<file path="config.mk">
export PLATFORM = ihp-sg13g2
export DESIGN_NAME = pc_stack_unit
export DESIGN_NICKNAME = d
export VERILOG_FILES = /design/src/rtl/pc_pkg.sv /design/src/rtl/pc_ret_stack.sv /design/src/rtl/pc_stack_unit.sv
export SDC_FILE = /design/constraint.sdc
export NUM_CORES = 1
export LEC_CHECK = 0
export BUFFER_PORTS_ARGS = -buffer_cell sg13g2_buf_1
export CAP_MARGIN = 30
export CORE_ASPECT_RATIO = 0.6
export CORE_MARGIN = 22
export CORE_UTILIZATION = 53
export CTS_BUF_LIST = sg13g2_buf_8
export CTS_CLUSTER_SIZE = 5
export DETAILED_ROUTE_END_ITERATION = 10
export GPL_ROUTABILITY_DRIVEN = 1
export PLACE_DENSITY = 0.74
export SLEW_MARGIN = 10
export SYNTH_ARGS = -nofsm -noshare
export SYNTH_HDL_FRONTEND = slang
export SYNTH_SLANG_ARGS = --single-unit
</file>
<file path="constraint.sdc">
create_clock -name clk -period 2.46 [get_ports clk]
set_clock_uncertainty 0.1 [all_clocks]
set_input_delay 0.369 -clock clk [delete_from_list [all_inputs] [get_ports clk]]
set_output_delay 0.369 -clock clk [all_outputs]
set_load 0.03 [all_outputs]
</file>
<file path="src/rtl/pc_pkg.sv">
// Shared types and command decode for the program counter / return stack unit.
package pc_pkg;

  typedef enum logic [2:0] {
    PC_HOLD,
    PC_INC,
    PC_REL,
    PC_LD,
    PC_CALL,
    PC_RET
  } pc_op_e;

  function automatic pc_op_e pc_decode(input logic ret, input logic call,
                                       input logic ld, input logic rel,
                                       input logic pc_enable);
    pc_op_e op;
    op = PC_HOLD;
    if (ret)            op = PC_RET;
    else if (call)      op = PC_CALL;
    else if (ld)        op = PC_LD;
    else if (rel)       op = PC_REL;
    else if (pc_enable) op = PC_INC;
    return op;
  endfunction

endpackage

</file>
<file path="src/rtl/pc_ret_stack.sv">
// Return-address LIFO; refuses push when full / pop when empty and flags the refusal.
module pc_ret_stack #(
  parameter int ADDR_W      = 8,
  parameter int STACK_DEPTH = 4
) (
  input  logic                                 clk,
  input  logic                                 rst,
  input  logic                                 push_i,
  input  logic                                 pop_i,
  input  logic [ADDR_W-1:0]                    push_data_i,
  output logic [ADDR_W-1:0]                    pop_data_o,
  output logic [$clog2(STACK_DEPTH+1)-1:0]     sp_o,
  output logic                                 full_o,
  output logic                                 empty_o,
  output logic                                 err_o
);
  localparam int SP_W = $clog2(STACK_DEPTH+1);

  logic [ADDR_W-1:0] mem_q [STACK_DEPTH];
  logic [SP_W-1:0]   sp_q, sp_d;
  logic              push_ok, pop_ok;

  assign full_o  = (sp_q == SP_W'(STACK_DEPTH));
  assign empty_o = (sp_q == '0);
  assign push_ok = push_i && !full_o;
  assign pop_ok  = pop_i && !empty_o;
  assign err_o   = (push_i && full_o) || (pop_i && empty_o);
  assign sp_o    = sp_q;

  always_comb begin
    sp_d = sp_q;
    if (push_ok)     sp_d = sp_q + SP_W'(1);
    else if (pop_ok) sp_d = sp_q - SP_W'(1);
  end

  // Top-of-stack is the entry just below sp; zero when empty.
  always_comb begin
    pop_data_o = '0;
    for (int i = 0; i < STACK_DEPTH; i++) begin
      if (sp_q == SP_W'(i + 1)) pop_data_o = mem_q[i];
    end
  end

  always_ff @(posedge clk or posedge rst) begin
    if (rst) begin
      sp_q <= '0;
      for (int i = 0; i < STACK_DEPTH; i++) mem_q[i] <= '0;
    end else begin
      sp_q <= sp_d;
      for (int i = 0; i < STACK_DEPTH; i++) begin
        if (push_ok && sp_q == SP_W'(i)) mem_q[i] <= push_data_i;
      end
    end
  end

endmodule

</file>
<file path="src/rtl/pc_stack_unit.sv">
// Fetch-stage program counter with relative branch, call/return stack and sticky fault.
module pc_stack_unit
  import pc_pkg::*;
#(
  parameter int          ADDR_W      = 8,
  parameter int          STACK_DEPTH = 4,
  parameter logic [ADDR_W-1:0] RESET_VEC = '0
) (
  input  logic                             clk,
  input  logic                             reset,
  input  logic                             pc_enable,
  input  logic                             ld,
  input  logic                             rel,
  input  logic                             call,
  input  logic                             ret,
  input  logic [ADDR_W-1:0]                inp,
  output logic [ADDR_W-1:0]                out,
  output logic [$clog2(STACK_DEPTH+1)-1:0] sp,
  output logic                             stack_full,
  output logic                             stack_empty,
  output logic                             fault
);
  pc_op_e                    op;
  logic [ADDR_W-1:0]         pc_q, pc_d, pc_inc, pop_data;
  logic signed [ADDR_W-1:0]  offset;
  logic                      fault_q, fault_d, stack_err;

  assign op     = pc_decode(ret, call, ld, rel, pc_enable);
  assign pc_inc = pc_q + ADDR_W'(1);
  assign offset = $signed(inp);

  pc_ret_stack #(
    .ADDR_W      (ADDR_W),
    .STACK_DEPTH (STACK_DEPTH)
  ) u_stack (
    .clk         (clk),
    .rst         (reset),
    .push_i      (op == PC_CALL),
    .pop_i       (op == PC_RET),
    .push_data_i (pc_inc),
    .pop_data_o  (pop_data),
    .sp_o        (sp),
    .full_o      (stack_full),
    .empty_o     (stack_empty),
    .err_o       (stack_err)
  );

  // A refused call/return leaves the PC where it was.
  always_comb begin
    pc_d = pc_q;
    unique case (op)
      PC_INC:  pc_d = pc_inc;
      PC_REL:  pc_d = pc_q + $unsigned(offset);
      PC_LD:   pc_d = inp;
      PC_CALL: pc_d = stack_full  ? pc_q : inp;
      PC_RET:  pc_d = stack_empty ? pc_q : pop_data;
      default: pc_d = pc_q;
    endcase
  end

  assign fault_d = fault_q | stack_err;

  always_ff @(posedge clk or posedge reset) begin
    if (reset) begin
      pc_q    <= RESET_VEC;
      fault_q <= 1'b0;
    end else begin
      pc_q    <= pc_d;
      fault_q <= fault_d;
    end
  end

  assign out   = pc_q;
  assign fault = fault_q;

endmodule

</file>
==> flow_summary.yaml, run 1 <==
status:
  outcome: "finished clean"
clocking:
  cts_tree: "built"
  cts-resized-gates: 0
  clock-sinks: 44
  clk_latency_ps: 180
  cts_root_buffer: "buf_8"
  htree_levels: 3
  hold_buffers: 0
  clkTransAtPathRegs_ps: 30
  cts_buffers: 9
  postCtsSetupBuffers: 0
  clk_path_buf_depth: 2
cells_and_area:
  multiInputGateArea_sq_mm: 0.00265
  antennaDiodeCount: 0
  fin_nets: 403
  drive_gt1_frac: 0.0462
  fill_cells: 514
  register_area_sq_mm: 0.00216
  syn_to_final_growth_pct: 8.82
synthesis:
  synth-main-ff-cell: "dfrbpq_1"
  syn_inst: 339
  netlist.area_leader.share: 0.424
  seq_area_frac_synth: 0.424
  synth_area_leader_cell: "dfrbpq_1"
  synth.most_common_cell: "dfrbpq_1"
  netlist_area_sq_mm: 0.00508
  synth_common_cells: "44 x dfrbpq_1, 39 x nor2_1, 36 x a21oi_1"
  avgSynthCellArea_sq_um: 15.0
  ys_ff_latch: 44
  synth_fp_nets: 354
  yosys_warnings: 1
  ys_types: 36
  synth.area.top_cells: "dfrbpq_1 42%, a21oi_1 6.4%, o21ai_1 6.2%, nor2_1 5.6%, nand2_1 5.0%"
setup_path:
  crit_type: "register to register"
  cp_top_family: "simple AND/OR/NAND/NOR gates"
  startpoint_type: "register"
  required_ps: 2410
  crit_chain: "buf_1 > and4_2 > nand4_1 > xor2_1 > nand2b_1 > a21o_1 > nand4_1"
  max_stage_delay_ps: 260
  cp_max_fo: 6
  cpMostUsedCell: "nand4_1"
  critPathArrivalTime_ps: 1560
  critPathCaptureType: "register"
  cp_slowest_cell: "and4_2"
  cp_num_buf_inv: 1
global_route:
  grt_pass1_vias: 2699
  grt_pass1_wl_microns: 16200
  antenna_found_initial: 0
  grt_usage: 0.0699
  grt_overflow: 0
  grt_max_degree: 9
timing:
  final_max_slew_viol_count: 0
  setup_tns_ps: 0
  hold_viol: 0
  slew_headroom: 0.836
  fin_crit_ps: 1610
  rsz0062_at_grt: "no"
  fin_ws_ps: 852
  setup_viol_count_final: 0
  timing.final.crit_share: 0.654
  tightest_slew_ps: 412
  drv_fanout: 0
  fmax_mhz: 622
route:
  dr.first_iter.drc_count: 88
  wl_metal4_microns: 281
  viasPerCell: 6.66
  antenna_left: 0
  wl_metal3_microns: 5170
  vias: 2596
  wl_metal2_microns: 4670
  drcViolationCount: 0
  routed_wl_microns: 10100
  drt_pass1_iterations: 4
  avgRoutedWirePerCell_microns: 26.0
floorplan:
  die_h_microns: 120
  taps: 0
  core_sq_mm: 0.00907
  start_util: 0.561
  dieArea_sq_mm: 0.0204
  rows: 19
  ios: 29
  die_w_microns: 170
placement:
  port-buffer-count: 28
  place.gp.congestion: 0.496
  dpl.hpwl_microns: 7930
  pre_cts_slack_ps: 716
pwr:
  pwr_density_cell_mw_per_mm2: 566
  ir_worst_vdd_mv: 6.78
  power.total_uw: 3130
  p_leak_uw: 0.241
run:
  cap_viol_max_count: 0
min_path:
  hold_path_class: "register to register"
-- metrics by stage --
step / area [sq um] / instances / util / hold WS (ps)
detailed placement: 5300 / 377 / 0.584 / 178
CTS: 5530 / 390 / 0.610 / 185
finish: 5530 / 390 / 0.610 / 189
global placement: 5300 / 377 / 0.584 / 175
floorplan: 5080 / 339 / - / 162
global route: 5530 / 390 / 0.610 / 213
-- path summary, 6_finish.rpt --
check | start | endpoint | slack, ps | cells after the start
hold reg to reg | u_stack.mem_q[28] | u_stack.mem_q[28] | 190 | 2
hold / removal | u_stack.mem_q[28] | u_stack.mem_q[28] | 190 | 2
setup reg to reg | out[2] | out[7] | 850 | 7
min in group asynchronous | reset | u_stack.mem_q[23] | 440 | 2
max in group asynchronous | reset | u_stack.mem_q[19] | 1310 | 4
setup / recovery | out[2] | out[7] | 850 | 7
-- power by group --
part           switching [uW]  internal, uW  total, uW
Sequential                159          1420       1580
Clock                     191           273        465
Combinational             666           418       1080
Total                    1020          2110       3130
-- placed cells by master (no fill, tap or decap), types with 10 or more instances in the layout --
| cell | instances |
|---|---|
| dfrbpq_1 | 44 |
| mux2_1 | 12 |
| a21oi_1 | 36 |
| inv_1 | 14 |
| o21ai_1 | 35 |
| nor2b_1 | 10 |
| nor2_1 | 39 |
| buf_1 | 59 |
| a22oi_1 | 13 |
| nand2_1 | 35 |
-- kinds of logic (layout without fill, tap and decap cells) --
logic type,count (synthesis),after routing,share of synthesized area
flops,44,44,0.424
xor+xnor,13,13,0.0371
mux,13,13,0.0468
buf+inv,32,83,0.0543
compound gates,98,98,0.193
simple gates,139,139,0.245
-- flip-flops by register name (all words and copies together) (netlist names) --
signal and flops:
out 8, u_stack.mem_q 32, u_stack.sp_o 3, fault 1
-- per-layer routing --
| metal | vias up | share of wire | track usage |
|---|---|---|---|
| Metal1 | 1335 | - | - |
| Metal2 | 1196 | 0.46 | 0.156 |
| Metal3 | 62 | 0.51 | 0.127 |
| Metal4 | 3 | 0.028 | 0 |
| Metal5 | - | 0.0025 | 0 |
-- worst reg2reg max path, stage by stage, from the launching register on --
cell	delay, ps
dfrbpq_1	230
buf_1	160
and4_2	260
nand4_1	150
xor2_1	240
nand2b_1	130
a21o_1	110
nand4_1	90
-- layout make-up --
| cell class | count | area share |
|---|---|---|
| clock buffers | 9 | 0.0384 |
| clock inverters | 4 | 0.00394 |
| inverters | 11 | 0.0112 |
| multi-input cells | 263 | 0.479 |
| flip-flops and latches | 44 | 0.390 |
| repair buffers | 59 | 0.0774 |
Note: power is estimated with default switching activity, not from simulation.
==> run 2: changes to the inputs <==
==> constraint.sdc (replaced) <==
create_clock -name clk -period 1.5 [get_ports clk]
set_clock_uncertainty 0.1 [all_clocks]
set_input_delay 0.225 -clock clk [delete_from_list [all_inputs] [get_ports clk]]
set_output_delay 0.225 -clock clk [all_outputs]
set_load 0.03 [all_outputs]
==> flow_summary.yaml, run 2 (synthesis results as in run 1) <==
clocking:
  htree_levels: 3
  cts-resized-gates: 0
  cts_tree: "built"
  clkTransAtPathRegs_ps: 30
  clock-sinks: 44
  postCtsSetupBuffers: 0
  cts_root_buffer: "buf_8"
  clk_path_buf_depth: 2
  hold_buffers: 0
  cts_buffers: 9
  clk_latency_ps: 170
global_route:
  grt_pass1_vias: 2793
  grt_usage: 0.0740
  grt_max_degree: 9
  grt_pass1_wl_microns: 17300
  antenna_found_initial: 0
  grt_overflow: 0
timing:
  fmax_mhz: 725
  rsz0062_at_grt: "no"
  fin_crit_ps: 1380
  final_max_slew_viol_count: 0
  setup_tns_ps: 0
  hold_viol: 0
  drv_fanout: 0
  timing.final.crit_share: 0.919
  slew_headroom: 0.860
  setup_viol_count_final: 0
  tightest_slew_ps: 350
route:
  viasPerCell: 6.36
  drcViolationCount: 0
  dr.first_iter.drc_count: 145
  antenna_left: 0
  wl_metal2_microns: 4980
  wl_metal3_microns: 5530
  vias: 2647
  drt_pass1_iterations: 4
  routed_wl_microns: 10700
  avgRoutedWirePerCell_microns: 25.7
  wl_metal4_microns: 179
cells_and_area:
  max_flop_register: "u_stack.mem_q"
  antennaDiodeCount: 0
  syn_to_final_growth_pct: 13.1
  drive_gt1_frac: 0.0649
  largest_reg_flops: 32
  layout.cells.non_filler: 416
  final_common_cell: "buf_1"
  final_cell_mix: "77 x buf_1, 44 x dfrbpq_1, 38 x nor2_1"
  fin_nets: 429
placement:
  port-buffer-count: 28
  place.gp.congestion: 0.499
  dp.cells: 403
  dpl.hpwl_microns: 8640
run:
  cap_viol_max_count: 0
floorplan:
  dieArea_sq_mm: 0.0204
  taps: 0
  start_util: 0.561
  ios: 29
  die_h_microns: 120
  rows: 19
  core_sq_mm: 0.00907
  die_w_microns: 170
pwr:
  pwr_density_cell_mw_per_mm2: 911
  power.total_uw: 5240
  ir_worst_vdd_mv: 12.7
  p_leak_uw: 0.238
setup_path:
  crit_chain: "nor2b_1 > a22oi_1 > o21ai_1 > a221oi_1 > a21o_1 > nand4_1"
  cp_slowest_cell: "nor2b_1"
  rr_startpoint: "u_stack.sp_o[2]"
  cp_max_fo: 6
  critPathArrivalTime_ps: 1330
  required_ps: 1450
  critPathCaptureType: "register"
  crit_type: "register to register"
  max_stage_delay_ps: 310
  worstSetupStartpoint: "u_stack.sp_o[2]"
  startpoint_type: "register"
min_path:
  hold_path_class: "register to register"
  hold_start: "u_stack.mem_q[26]"
status:
  outcome: "finished clean"
## run 2: layer usage
metal,GRT usage,vias up,part of all wire
Metal1,-,1387,-
Metal2,0.164,1220,0.47
Metal3,0.134,38,0.52
Metal4,0.000680,2,0.017
Metal5,0,-,0.00019
## run 2: worst max-delay path: cells and delay by family (launching register included)
family	cells	cell delay (ps)
AND/OR/NAND/NOR	2	360
AO/OA/AOI/OAI	4	570
flip-flops	1	240
## run 2: layout make-up
type	count	area, sq um
Fill cell	471	3320
Clock buffer	9	212
Sequential cell	44	2160
Timing Repair Buffer	85	642
Clock inverter	4	21.8
Inverter	11	61.7
Multi-Input combinational cell	263	2650
## run 2: worst paths after layout
path / to / cells after the start / slack, ps
worst max-delay path: out[7] / 6 / 120
worst min-delay path: u_stack.mem_q[26] / 2 / 180
worst max register to register: out[7] / 6 / 120
worst min register to register: u_stack.mem_q[26] / 2 / 180
max in group asynchronous: u_stack.mem_q[16] / 4 / 690
min in group asynchronous: u_stack.mem_q[13] / 2 / 300
## run 2: where the power goes
part           internal (uW)  switching [uW]
clock                    449             307
sequential              2330             268
combinational            757            1120
total                   3540            1700
## run 2: metrics by stage
stage | hold WS [ps] | worst slack (ps) | area, sq um | util
floorplan | 162 | 56.3 | 5080 | -
global placement | 172 | 74.1 | 5510 | 0.608
detailed placement | 177 | 27.5 | 5510 | 0.608
CTS | 185 | 122 | 5740 | 0.634
global route | 197 | 18.3 | 5750 | 0.634
finish | 184 | 122 | 5750 | 0.634
==> run 3: changes to the inputs <==
--- a/config.mk
+++ b/config.mk
@@ -15,6 +15,7 @@
 export DETAILED_ROUTE_END_ITERATION = 10
 export GPL_ROUTABILITY_DRIVEN = 1
 export PLACE_DENSITY = 0.74
+export SETUP_SLACK_MARGIN = 0.02
 export SLEW_MARGIN = 10
 export SYNTH_ARGS = -nofsm -noshare
 export SYNTH_HDL_FRONTEND = slang
==> constraint.sdc (replaced) <==
create_clock -name clk -period 1.4 [get_ports clk]
set_clock_uncertainty 0.1 [all_clocks]
set_input_delay 0.21 -clock clk [delete_from_list [all_inputs] [get_ports clk]]
set_output_delay 0.21 -clock clk [all_outputs]
set_load 0.03 [all_outputs]
==> flow_summary.yaml, run 3 (synthesis results as in run 1) <==
route:
  routed_wl_microns: 11000
  wl_metal4_microns: 564
  dr.first_iter.drc_count: 199
  avgRoutedWirePerCell_microns: 25.8
  antenna_left: 0
  drt_pass1_iterations: 4
  wl_metal3_microns: 5640
  wl_metal2_microns: 4750
  drcViolationCount: 0
  viasPerCell: 6.57
  vias: 2794
run:
  cap_viol_max_count: 0
global_route:
  grt_pass1_vias: 2894
  grt_usage: 0.0753
  grt_pass1_wl_microns: 17800
  grt_util_metal2: 0.166
  use_metal4: 0.00227
  antenna_found_initial: 0
  grtUsagemetal3: 0.137
  gr-max-usage-layer: "Metal2"
  grt_max_degree: 9
  grt_overflow: 0
placement:
  port-buffer-count: 28
  dp.cells: 410
  pre_cts_slack_ps: -20.7
  place.gp.congestion: 0.498
  dpl.hpwl_microns: 8460
  placedInstanceArea_sq_mm: 0.00566
pwr:
  p_switching_uw: 1880
  intPower_uw: 3870
  p_seq_frac: 0.488
  pwr_density_cell_mw_per_mm2: 969
  swShare: 0.327
  p_leak_uw: 0.230
  clockPowerShare: 0.143
  ir_worst_vdd_mv: 21.4
  p_comb_frac: 0.369
setup_path:
  cp_max_fo: 5
  crit_type: "register to register"
  critPathArrivalTime_ps: 1270
  rr_startpoint: "u_stack.sp_o[2]"
  startpoint_type: "register"
  required_ps: 1350
  critPathCaptureType: "register"
  max_stage_delay_ps: 210
  cp_slowest_cell: "dfrbpq_1"
  crit_chain: "buf_2 > nor2b_1 > buf_2 > a22oi_1 > o21ai_1 > a221oi_1 > nor2b_1 > o21ai_1"
  worstSetupStartpoint: "u_stack.sp_o[2]"
cells_and_area:
  largest_reg_flops: 32
  syn_to_final_growth_pct: 16.8
  design_area_sq_mm: 0.00593
  fill_cells: 467
  max_flop_register: "u_stack.mem_q"
  drive_gt1_frac: 0.108
  final_common_cell: "buf_1"
  final_cell_mix: "75 x buf_1, 39 x dfrbpq_1, 37 x nor2_1"
  fin_util: 0.655
  register_area_sq_mm: 0.00216
  layout.cells.non_filler: 425
  multiInputGateArea_sq_mm: 0.00267
  antennaDiodeCount: 0
  fin_nets: 438
timing:
  setup_viol_count_final: 0
  rsz0062_at_grt: "no"
  hold_viol: 0
  tightest_slew_ps: 362
  fmax_mhz: 757
  final_max_slew_viol_count: 0
  fin_crit_ps: 1320
  slew_headroom: 0.856
  fin_ws_ps: 79.5
  drv_fanout: 0
  timing.final.crit_share: 0.943
floorplan:
  taps: 0
  ios: 29
  start_util: 0.561
  core_sq_mm: 0.00907
  die_h_microns: 120
  dieArea_sq_mm: 0.0204
  die_w_microns: 170
  rows: 19
clocking:
  cts_tree: "built"
  clock-sinks: 44
  clk_latency_ps: 180
  clk_path_buf_depth: 2
  clkTransAtPathRegs_ps: 30
  hold_buffers: 0
  cts_buffers: 9
  htree_levels: 3
  cts_root_buffer: "buf_8"
min_path:
  hold_path_class: "register to register"
  hold_start: "u_stack.mem_q[26]"
status:
  outcome: "finished clean"
==> run 3: cell count changes in the layout (fill, tap and decap cells not counted) <==
cell and delta:
dfrbpq_1 -5, buf_2 +6, buf_4 -1, nor2_2 +1
nor2b_2 +2, buf_1 -2, buf_8 +6, nor2_1 -1
dfrbpq_2 +5, nor2b_1 -2
==> run 3: path summary, 6_finish.rpt <==
path | endpoint | slack (ps) | cells past startpoint
max | out[2] | 80 | 8
max reg2reg | out[2] | 80 | 8
min reg2reg | u_stack.mem_q[26] | 180 | 2
max in group asynchronous | out[6] | 630 | 4
min | u_stack.mem_q[26] | 180 | 2
min in group asynchronous | u_stack.sp_o[1] | 300 | 2
==> run 3: cell type report <==
type / instances / area share
Clock buffer: 9 / 0.0358
Clock inverter: 4 / 0.00367
Inverter: 11 / 0.0104
Multi-Input combinational cell: 263 / 0.449
Sequential cell: 44 / 0.365
Timing Repair Buffer: 94 / 0.136
==> run 3: critical path, delay by kind of cell (launching register included) <==
kind	cells	cell delay (ps)
buffers and inverters	2	250
and+or+nand+nor	2	240
AOI/OAI and AO/OA	4	400
DFF	1	210
==> run 3: through the flow <==
stage | TNS [ps] | total power, uW | hold WS [ps]
6_report | 0 | 5750 | 184
2_1_floorplan | 0 | 4220 | 162
4_1_cts | 0 | 5690 | 187
3_3_place_gp | 0 | 4790 | 174
5_1_grt | 0 | 6080 | 208
3_5_place_dp | -38.0 | 4850 | 179
==> run 3: metal layers <==
metal / part of all wire / up-vias
Metal3: 0.51 / 122
Metal1: - / 1403
Metal2: 0.43 / 1267
Metal5: 0.0011 / -
Metal4: 0.051 / 2
==> run 3: repair_timing <==
action	CTS	global route
setup buffers	0	2
endpoints found under the setup margin	0	8
gates resized for setup	0	11
==> run 3: power by group through the flow <==
stage	clock (uW)	sequential (uW)	combinational (uW)
floorplan	0	2830	1390
global placement	0	2800	1990
detailed placement	0	2810	2040
CTS	834	2790	2060
global route	887	2860	2330
finish	824	2800	2120
